--- config.mk ---
export PLATFORM = asap7
export DESIGN_NAME = uart_rx_gen2
export DESIGN_NICKNAME = d
export VERILOG_FILES = /design/src/rtl/uart_rx_gen2.sv
export SDC_FILE = /design/constraint.sdc
export NUM_CORES = 1
export LEC_CHECK = 0
export BUFFER_PORTS_ARGS = -buffer_cell BUFx3_ASAP7_75t_R
export CORE_UTILIZATION = 40
export CORNER = WC
export CTS_BUF_LIST = BUFx2_ASAP7_75t_R
export DETAILED_ROUTE_END_ITERATION = 10
export GPL_TIMING_DRIVEN = 1
export PLACE_DENSITY_LB_ADDON = 0.25
export SYNTH_ARGS = -nofsm -noshare
export SYNTH_HDL_FRONTEND = slang
export SYNTH_SLANG_ARGS = --single-unit
--- constraint.sdc ---
# times in ps, capacitances in fF
create_clock -name x16_BAUD -period 450 [get_ports x16_BAUD]
set_input_delay 0 -clock x16_BAUD [delete_from_list [all_inputs] [get_ports x16_BAUD]]
set_output_delay 0 -clock x16_BAUD [all_outputs]
set_load 2 [all_outputs]
--- src/rtl/uart_rx_gen2.sv ---
// uart_rx_gen2: 16x-oversampled UART receiver with idle qualification, majority voting and a one-word output buffer.
module uart_rx_gen2 #(
  parameter int P_DATA_BITS   = 8,
  parameter int P_PARITY      = 0,
  parameter int P_STOP_BITS   = 2,
  parameter int P_REG_MODE_TH = 16
) (
  input  logic                   x16_BAUD,
  input  logic                   reset,
  input  logic                   serial_in,
  input  logic                   rd_ready,
  output logic [P_DATA_BITS-1:0] Do,
  output logic                   valid,
  output logic                   error,
  output logic                   parity_err,
  output logic                   overrun
);
  localparam int IW = $clog2(P_REG_MODE_TH + 1);
  typedef enum logic [2:0] {S_QUAL, S_ARMED, S_START, S_DATA, S_PARITY, S_STOP, S_ERROR} state_t;
  state_t                 state_q;
  logic                   sync1_q, sync2_q, s7_q, s8_q, perr_q;
  logic                   valid_q, error_q, parity_err_q, overrun_q;
  logic [IW-1:0]          idle_q;
  logic [3:0]             tick_q, bit_q;
  logic [P_DATA_BITS-1:0] shift_q, do_q;
  logic                   maj, mid, wrap, par_bad;
  always_comb begin
    maj     = (s7_q & s8_q) | (s7_q & sync2_q) | (s8_q & sync2_q);
    mid     = tick_q == 4'd9;
    wrap    = tick_q == 4'd15;
    par_bad = (maj ^ (^shift_q)) != (P_PARITY == 2);
  end
  always_ff @(posedge x16_BAUD or posedge reset)
    if (reset) begin
      state_q      <= S_QUAL;
      sync1_q      <= 1'b1;
      sync2_q      <= 1'b1;
      s7_q         <= 1'b0;
      s8_q         <= 1'b0;
      perr_q       <= 1'b0;
      valid_q      <= 1'b0;
      error_q      <= 1'b0;
      parity_err_q <= 1'b0;
      overrun_q    <= 1'b0;
      idle_q       <= '0;
      tick_q       <= '0;
      bit_q        <= '0;
      shift_q      <= '0;
      do_q         <= '0;
    end else begin
      sync1_q      <= serial_in;
      sync2_q      <= sync1_q;
      parity_err_q <= 1'b0;
      overrun_q    <= 1'b0;
      if (valid_q && rd_ready) valid_q <= 1'b0;
      if (tick_q == 4'd7) s7_q <= sync2_q;
      if (tick_q == 4'd8) s8_q <= sync2_q;
      if (state_q inside {S_START, S_DATA, S_PARITY, S_STOP}) tick_q <= tick_q + 4'd1;
      case (state_q)
        S_QUAL: begin
          idle_q <= sync2_q ? idle_q + 1'b1 : '0;
          if (sync2_q && idle_q == IW'(P_REG_MODE_TH - 1)) begin
            state_q <= S_ARMED;
            idle_q  <= '0;
          end
        end
        S_ARMED:
          if (!sync2_q) begin
            state_q <= S_START;
            tick_q  <= '0;
            bit_q   <= '0;
            perr_q  <= 1'b0;
          end
        S_START:
          if (mid && maj) begin
            state_q <= S_ARMED;
            tick_q  <= '0;
          end else if (wrap) state_q <= S_DATA;
        S_DATA: begin
          if (mid) begin
            shift_q <= {maj, shift_q[P_DATA_BITS-1:1]};
            bit_q   <= bit_q + 4'd1;
          end
          if (wrap && bit_q == 4'(P_DATA_BITS)) begin
            bit_q   <= '0;
            state_q <= (P_PARITY != 0) ? S_PARITY : S_STOP;
          end
        end
        S_PARITY: begin
          if (mid) perr_q <= par_bad;
          if (wrap) state_q <= S_STOP;
        end
        S_STOP:
          if (mid) begin
            if (!maj) begin
              state_q <= S_ERROR;
              error_q <= 1'b1;
            end else if (bit_q == 4'(P_STOP_BITS - 1)) begin
              // Re-arm at mid stop bit so a following start edge is not missed
              state_q <= S_ARMED;
              tick_q  <= '0;
              bit_q   <= '0;
              if (perr_q) parity_err_q <= 1'b1;
              else if (!valid_q || rd_ready) begin
                do_q    <= shift_q;
                valid_q <= 1'b1;
              end else overrun_q <= 1'b1;
            end else bit_q <= bit_q + 4'd1;
          end
        default: ;
      endcase
    end
  assign Do         = do_q;
  assign valid      = valid_q;
  assign error      = error_q;
  assign parity_err = parity_err_q;
  assign overrun    = overrun_q;
endmodule
==> impl_metrics.toml, run 1 <==
[status]
status = "finished with violations"
violations = "negative setup slack"

[timing]
fin_crit_ps = 452
slew_headroom_pct = 56.7
fin_ws_ps = -1.60
tns_ps = -1.60
rsz0062_at_grt = "true"
clock_skew_ps = 9.75
max_freq_ghz = 2.21
finalSetupViolCount = 1
fin_crit_sh_pct = 100
tightestPinTransition_ps = 139
drv_slew = 0
final_hold_viol_count = 0
hold_slack_ps = 12.5

[cells_and_area]
diodes = 0
areaGrowthSynthToFinish_pct = 23.9
layout-drive-gt1-share_pct = 35.5
fin_nets = 330

[synthesis]
syn_inst = 232
netlist-cell-type-count = 33
yosysSeqAreaShare_pct = 46.5
postSynthAreaPerCell_um2 = 0.144
yosys_warnings = 1
async_flop_share_pct = 100
ys_ff_latch = 41
synth_ff_type = "DFFASRHQNx1"
syn_area_um2 = 33.4

[power]
irDropWorstVdd_mv = 2.58
power.leakage_nw = 431
p_per_area_nw_per_um2 = 8850

[placed_design]
place_hpwl_um = 424
gp_congestion = 0.524
portBuffers = 15

[clock_network]
cts_max_path_buffers = 2
cts_tree = "done"
htreeDepth = 2
cts-buffers-inserted = 5
clock_latency_ps = 82
cts.reportedPaths.clkPinSlew_ps = 63
clock_sinks = 41
root_buffer = "BUFx2"

[critical_path]
critical_path.slowest_cell = "DFFASRHQNx1"
worst-path-buf-inv = 0
worstPathRequired_ps = 502
path_max_fanout = 4
cp_slowest_stage_delay_ps = 115
cp.arrival_ps = 504
path_common_cell = "OR4x1"
worstSetupEndpointType = "flip-flop"
cpLargestDelayFamily = "simple AND/OR/NAND/NOR gates"
worstSetupPathType = "flip-flop to flip-flop"
crit_path_cell_trace = "OR4x1 -> OR4x1 -> AND2x4 -> OR4x1 -> OA21x2 -> AOI21x1"
worstSetupStartpointType = "flip-flop"

[floorplan]
coreArea_um2 = 80.8
start_util_pct = 41.3
die_x_um = 11.1
top_level_ports = 16
chipHeight_um = 11.1
die_area_um2 = 124
rows = 33

[job]
cap_violations = 0

[route]
totalWireLength_um = 573
routedWlPerCell_um = 1.46
drtIter0Drc = 44
dr.pass1.iters = 4
avgViaCountPerCell = 6.01
vias = 2360
drt.antenna.violating_nets = 0
drc = 0

[global_route]
grt_max_degree = 22
grt_pass1_vias = 2190
grt_overflow = 0
grt_pass1_wl_um = 983
grt_usage_pct = 6.04

[min_path]
min_path_type = "primary input to async pin"
[worst register-to-register path, stage by stage (launching register included)]
cell         delay (ps)
DFFASRHQNx1         115
OR4x1                73
OR4x1                66
AND2x4               36
OR4x1                68
OA21x2               46
AOI21x1              19
[cell usage in the layout, fill, tap and decap left out, types with 2 or more instances in the layout]
master,instances
XNOR2x2,11
AND5x1,3
AND4x1,6
AND3x1,17
AOI21x1,10
OA21x2,20
BUFx2,43
INVx1,30
AO22x1,2
BUFx3,17
TIEHIx1,41
OAI21x1,7
OR3x1,7
AOI22x1,2
OR2x2,5
NAND2x1,16
OR4x1,6
OA211x2,2
MAJx2,2
NOR2x1,8
AND2x2,3
DFFASRHQNx1,41
INVx2,3
AO21x1,13
[state kept, by name, indices dropped and copies added, names as in the netlist, 3 cells and up]
signal   flops
idle_q       5
state_q      3
shift_q      8
Do           8
bit_q        4
tick_q       4
[final timing paths]
| path | slack (ps) | endpoint | start | cells past startpoint |
|---|---|---|---|---|
| min | 13 | sync2_q$_DFF_PP1_ | reset | 6 |
| min in group x16_BAUD | 14 | sync1_q$_DFF_PP1_ | serial_in | 5 |
| min reg2reg | 60 | sync2_q$_DFF_PP1_ | sync1_q$_DFF_PP1_ | 1 |
| max in group asynchronous | 315 | state_q[0]$_DFFE_PP0P_ | reset | 7 |
| max reg2reg | -2 | state_q[0]$_DFFE_PP0P_ | tick_q[3]$_DFF_PP0_ | 6 |
| max | -2 | state_q[0]$_DFFE_PP0P_ | tick_q[3]$_DFF_PP0_ | 6 |
[logic make-up (layout without fill, tap and decap cells)]
family | after synthesis | in the layout | share of synthesized area, %
AND/OR/NAND/NOR | 76 | 76 | 21.2
AO/OA/AOI/OAI | 59 | 60 | 19.0
buffers and inverters | 42 | 96 | 7.11
flip-flops | 41 | 41 | 46.5
XOR/XNOR | 11 | 11 | 5.28
adder cells (fa/ha/maj) | 2 | 2 | 0.785
other | 1 | 41 | 0.131
[Yosys cell counts (7+ instances only)]
cell type | n | area share [%]
AND3x1 | 17 | 4.5
AO21x1 | 13 | 3.4
AOI21x1 | 10 | 3.5
DFFASRHQNx1 | 41 | 47
INVx1 | 32 | 4.2
NAND2x1 | 16 | 4.2
NOR2x1 | 8 | 2.1
OA21x2 | 19 | 5.8
OAI21x1 | 7 | 2.4
OR3x1 | 7 | 1.8
XNOR2x2 | 11 | 5.3
[where the power goes]
part | switching (mW) | leakage, nW | internal, mW | total, mW
combinational | 0.104 | 339 | 0.113 | 0.218
sequential | 0.0168 | 83.7 | 0.0926 | 0.109
clock | 0.0283 | 7.90 | 0.0112 | 0.0395
total | 0.149 | 431 | 0.217 | 0.366
[timing repair]
| item | in CTS | in global routing |
|---|---|---|
| resized for setup | 0 | 1 |
| setup endpoints to repair | 11 | 8 |
| setup buffers | 0 | 1 |
| pin swaps | 2 | 2 |
| hold buffers | 11 | 1 |
| hold endpoints to repair | 34 | 1 |
| cloned | 1 | 0 |
[per-layer routing]
metal | global-route usage [%] | wire length, um
M7 | 0 | 0
M6 | 0 | 0
M5 | 1.15 | 8
M4 | 1.89 | 55
M3 | 11.8 | 277
M2 | 14.5 | 231
[final cells by class]
class	instances	area, um^2
sequential	41	15.5
multi-input combinational	149	15.7
clock inverter	3	0.219
fill	420	39.4
inverter	32	1.43
timing repair buffer	56	4.40
tap	66	1.92
tie	41	1.79
clock buffer	5	0.365
[through the flow]
step | setup WS (ps) | power [mW] | area (um^2) | cells | util, %
global route | -10.4 | 0.383 | 41.4 | 393 | 51.2
CTS | -2.11 | 0.366 | 41.2 | 391 | 51.0
detailed placement | 4.81 | 0.325 | 39.8 | 371 | 49.2
floorplan | -11.8 | 0.292 | 35.5 | 272 | -
global placement | 7.18 | 0.326 | 39.8 | 371 | 49.2
finish | -1.60 | 0.366 | 41.4 | 393 | 51.2
Power figures use the tool's default switching activity.
==> run 2, diff against run 1 <==
--- a/config.mk
+++ b/config.mk
@@ -6,6 +6,7 @@
 export NUM_CORES = 1
 export LEC_CHECK = 0
 export BUFFER_PORTS_ARGS = -buffer_cell BUFx3_ASAP7_75t_R
+export CORE_MARGIN = 1.2
 export CORE_UTILIZATION = 40
 export CORNER = WC
 export CTS_BUF_LIST = BUFx2_ASAP7_75t_R
==> impl_metrics.toml, run 2 (synthesis results as in run 1) <==
[min_path]
min_path_type = "primary input to flip-flop"

[timing]
final_hold_viol_count = 0
fin_crit_ps = 447
slew_headroom_pct = 42.4
rsz0062_at_grt = "true"
max_freq_ghz = 2.24
tightestPinTransition_ps = 184
fin_crit_sh_pct = 99.3
clock_skew_ps = 8.50
hold_slack_ps = 2.92
drv_slew = 0
finalSetupViolCount = 0

[cells_and_area]
areaGrowthSynthToFinish_pct = 25.1
fillers = 422
final_common_cell = "BUFx2"
layout-drive-gt1-share_pct = 36.9
multi_input_area_um2 = 15.7
final_cell_count_no_fill = 397
final-seq-area_um2 = 15.5
diodes = 0
final_area_um2 = 41.8
final_cell_mix = "BUFx2, DFFASRHQNx1, TIEHIx1"
fin_util_pct = 51.7
fin_nets = 334

[clock_network]
cts_tree = "done"
clock_latency_ps = 80
cts-buffers-inserted = 5
root_buffer = "BUFx2"
cts_max_path_buffers = 2
cts.reportedPaths.clkPinSlew_ps = 59
htreeDepth = 2
clock_sinks = 41

[critical_path]
critical_path.slowest_cell = "DFFASRHQNx1"
worstSetupEndpointType = "flip-flop"
cp_slowest_stage_delay_ps = 113
path_common_cell = "OR4x1"
worstPathRequired_ps = 503
path_max_fanout = 4
worstSetupStartpointType = "flip-flop"
cp.arrival_ps = 500
worst-path-buf-inv = 0
worstSetupPathType = "flip-flop to flip-flop"
cpLargestDelayFamily = "simple AND/OR/NAND/NOR gates"
crit_path_cell_trace = "OR4x1 -> OR4x1 -> AND2x4 -> OR4x1 -> OA21x2 -> AOI21x1"

[route]
totalWireLength_um = 582
vias = 2420
avgViaCountPerCell = 6.10
dr.pass1.iters = 4
routedWlPerCell_um = 1.47
drtIter0Drc = 61
drt.antenna.violating_nets = 0
drc = 0

[placed_design]
dp_cells = 377
portBuffers = 15
place_hpwl_um = 441
postPlaceCellArea_um2 = 40.1
gp_congestion = 0.545

[power]
power.leakage_nw = 450
irDropWorstVdd_mv = 2.44
p_per_area_nw_per_um2 = 8900

[floorplan]
top_level_ports = 16
die_x_um = 11.5
rows = 33
chipHeight_um = 11.5
start_util_pct = 41.3
coreArea_um2 = 80.8
die_area_um2 = 133

[status]
status = "completed"

[global_route]
grt_pass1_wl_um = 974
grt_overflow = 0
grt_pass1_vias = 2156
grt_max_degree = 28
grt_usage_pct = 5.51

[job]
cap_violations = 0
-- run 2: report_power, final --
group / leakage, nW / switching, mW / internal (mW) / total [mW]
logic: 358 / 0.107 / 0.116 / 0.224
clock network: 7.54 / 0.0279 / 0.0109 / 0.0388
registers: 83.7 / 0.0169 / 0.0926 / 0.110
-- run 2: layout make-up --
cell class | instances | area share, %
multi-input cells | 148 | 37.6
flip-flops and latches | 41 | 37.2
repair buffers | 61 | 11.6
well taps | 66 | 4.60
tie cells | 41 | 4.29
inverters | 32 | 3.42
clock buffers | 5 | 0.872
clock inverters | 3 | 0.488
-- run 2: worst paths after layout --
path	start	end	slack [ps]	depth (start not counted)
worst min register to register	sync1_q$_DFF_PP1_	sync2_q$_DFF_PP1_	67	1
worst max register to register	tick_q[2]$_DFF_PP0_	state_q[0]$_DFFE_PP0P_	3	6
worst min-delay path	rd_ready	valid$_DFF_PP0_	3	5
min in group asynchronous	reset	Do[6]$_DFFE_PP0P_	5	4
worst max-delay path	tick_q[2]$_DFF_PP0_	state_q[0]$_DFFE_PP0P_	3	6
max in group asynchronous	reset	bit_q[0]$_DFFE_PP0P_	293	5
-- run 2: through the flow --
stage | setup slack [ps] | total power [mW] | setup TNS [ps]
2_1_floorplan | -11.8 | 0.292 | -19.5
3_3_place_gp | 0.865 | 0.329 | 0
4_1_cts | 0.00716 | 0.372 | 0
5_1_grt | -9.32 | 0.390 | -24.3
3_5_place_dp | -4.71 | 0.331 | -7.74
6_report | 3.29 | 0.372 | 0
-- run 2: repair_timing --
action	in CTS	in global routing
setup endpoints to repair	3	15
setup buffers	1	3
resized for setup	1	3
hold buffers	8	0
hold endpoints to repair	29	0
pin swaps	0	2
-- run 2: worst reg2reg max path, delay by kind of cell (launching register included) --
family             cells  stage delay [ps]
and+or+nand+nor        4              244
DFF                    1              113
AOI/OAI and AO/OA      2               64
-- run 2: per-layer routing --
| metal | GRT usage (%) | vias up | wire length (um) |
|---|---|---|---|
| M5 | 1.57 | 0 | 14 |
| M7 | 0 | - | 0 |
| M4 | 1.10 | 13 | 30 |
| M2 | 13.4 | 1367 | 248 |
| M6 | 0 | 0 | 0 |
| M3 | 10.8 | 95 | 288 |
| M1 | - | 945 | - |
==> run 3, diff against run 2 <==
--- a/config.mk
+++ b/config.mk
@@ -11,7 +11,7 @@
 export CORNER = WC
 export CTS_BUF_LIST = BUFx2_ASAP7_75t_R
 export DETAILED_ROUTE_END_ITERATION = 10
-export GPL_TIMING_DRIVEN = 1
+export MAX_ROUTING_LAYER = M5
 export PLACE_DENSITY_LB_ADDON = 0.25
 export SYNTH_ARGS = -nofsm -noshare
 export SYNTH_HDL_FRONTEND = slang
==> impl_metrics.toml, run 3 (synthesis results as in run 1) <==
[cells_and_area]
fin_nets = 334
diodes = 0
final_cell_count_no_fill = 397
layout-drive-gt1-share_pct = 36.6
fin_util_pct = 51.5
final_cell_mix = "BUFx2, DFFASRHQNx1, TIEHIx1"
areaGrowthSynthToFinish_pct = 24.6
final_common_cell = "BUFx2"
final_area_um2 = 41.6

[global_route]
grt_max_degree = 28
grt_overflow = 0
grt_usage_pct = 7.26
grt_pass1_wl_um = 985
grt_pass1_vias = 2189

[clock_network]
clock_sinks = 41
cts_tree = "done"
clock_latency_ps = 82
root_buffer = "BUFx2"
cts_max_path_buffers = 2
cts-buffers-inserted = 5
cts.reportedPaths.clkPinSlew_ps = 64
htreeDepth = 2

[floorplan]
die_x_um = 11.5
start_util_pct = 41.3
chipHeight_um = 11.5
rows = 33
top_level_ports = 16
die_area_um2 = 133
coreArea_um2 = 80.8

[timing]
rsz0062_at_grt = "true"
fin_crit_ps = 448
final_hold_viol_count = 0
fin_crit_sh_pct = 99.6
fin_ws_ps = 1.59
max_freq_ghz = 2.23
slew_headroom_pct = 42.8
finalSetupViolCount = 0
clock_skew_ps = 9.04
drv_slew = 0
tns_ps = 0
tightestPinTransition_ps = 183

[placed_design]
postPlaceCellArea_um2 = 40.1
gp_congestion = 0.612
portBuffers = 15
place_hpwl_um = 443
dp_worst_setup_slack_ps = -7.49
dp_cells = 377

[route]
vias = 2433
dr.pass1.iters = 4
routedWlPerCell_um = 1.51
totalWireLength_um = 601
drc = 0
drtIter0Drc = 33
avgViaCountPerCell = 6.13
drt.antenna.violating_nets = 0

[critical_path]
worstSetupStartpointType = "flip-flop"
worstSetupEndpointType = "flip-flop"
worstPathRequired_ps = 507
path_max_fanout = 4
worstSetupPathType = "flip-flop to flip-flop"
cp.arrival_ps = 505

[power]
p_switching_mw = 0.153
irDropWorstVdd_mv = 2.43
pwr-share-seq_pct = 29.2
p_per_area_nw_per_um2 = 9000
pwr-share-clk_pct = 10.7
p_comb_share_pct = 60.1
switching_share_pct = 40.8
power.leakage_nw = 438
cellInternalPower_mw = 0.221

[status]
status = "completed"

[min_path]
min_path_type = "primary input to async pin"

[job]
cap_violations = 0
## run 3: cell types whose count changed in the layout (fill, tap and decap cells not counted)
cell / previous run / this run
NAND2x1: 15 / 16
BUFx6f: 2 / 0
OA21x2: 19 / 20
NAND2x2: 1 / 0
BUFx2: 46 / 47
## run 3: metrics by stage
stage,hold slack [ps],total power [mW]
after floorplan,-18.9,0.292
after global placement,4.67,0.329
after detailed placement,4.96,0.332
after CTS,0.397,0.375
after global routing,1.00,0.392
final,1.11,0.375
## run 3: layout make-up
type	instances	area, um^2
Timing Repair Buffer	60	4.64
Tie cell	41	1.79
Clock buffer	5	0.365
Inverter	32	1.43
Fill cell	428	39.2
Multi-Input combinational cell	149	15.7
Tap cell	66	1.92
Sequential cell	41	15.5
Clock inverter	3	0.204
## run 3: final timing paths
path | start | end | slack, ps | cells after the start
setup reg to reg | tick_q[1]$_DFF_PP0_ | state_q[0]$_DFFE_PP0P_ | 2 | 6
max in group asynchronous | reset | shift_q[6]$_DFFE_PP0P_ | 298 | 5
min in group x16_BAUD | rd_ready | overrun$_DFF_PP0_ | 5 | 5
setup / recovery | tick_q[1]$_DFF_PP0_ | state_q[0]$_DFFE_PP0P_ | 2 | 6
hold reg to reg | sync1_q$_DFF_PP1_ | sync2_q$_DFF_PP1_ | 66 | 1
hold / removal | reset | Do[6]$_DFFE_PP0P_ | 1 | 4
## run 3: per-layer routing
layer	part of all wire, %	wire length (um)	global-route usage [%]
M2	40	243	13.1
M3	50	300	11.2
M4	7.0	42	1.04
M5	2.5	15	1.72
M6	0	0	-
M7	0	0	-
## run 3: what timing repair did
item	in CTS	in global routing
endpoints found under the setup margin	4	12
pin swaps	1	0
setup buffers	3	0
hold buffers	8	0
cloned	0	1
endpoints found under the hold margin	29	0
gates resized for setup	1	2
## run 3: power groups by stage
| stage | sequential [mW] | clock [mW] | combinational [mW] |
|---|---|---|---|
| CTS | 0.110 | 0.0407 | 0.225 |
| floorplan | 0.115 | 0 | 0.177 |
| global placement | 0.112 | 0 | 0.217 |
| finish | 0.109 | 0.0401 | 0.225 |
| detailed placement | 0.112 | 0 | 0.219 |
| global route | 0.111 | 0.0436 | 0.237 |
## run 3: worst max-delay path: stages (launching register included)
cell and delay [ps]:
DFFASRHQNx1 113, OR4x1 74, OR4x1 68, AND2x4 37, OR4x1 68, OA21x2 45
AOI21x1 19
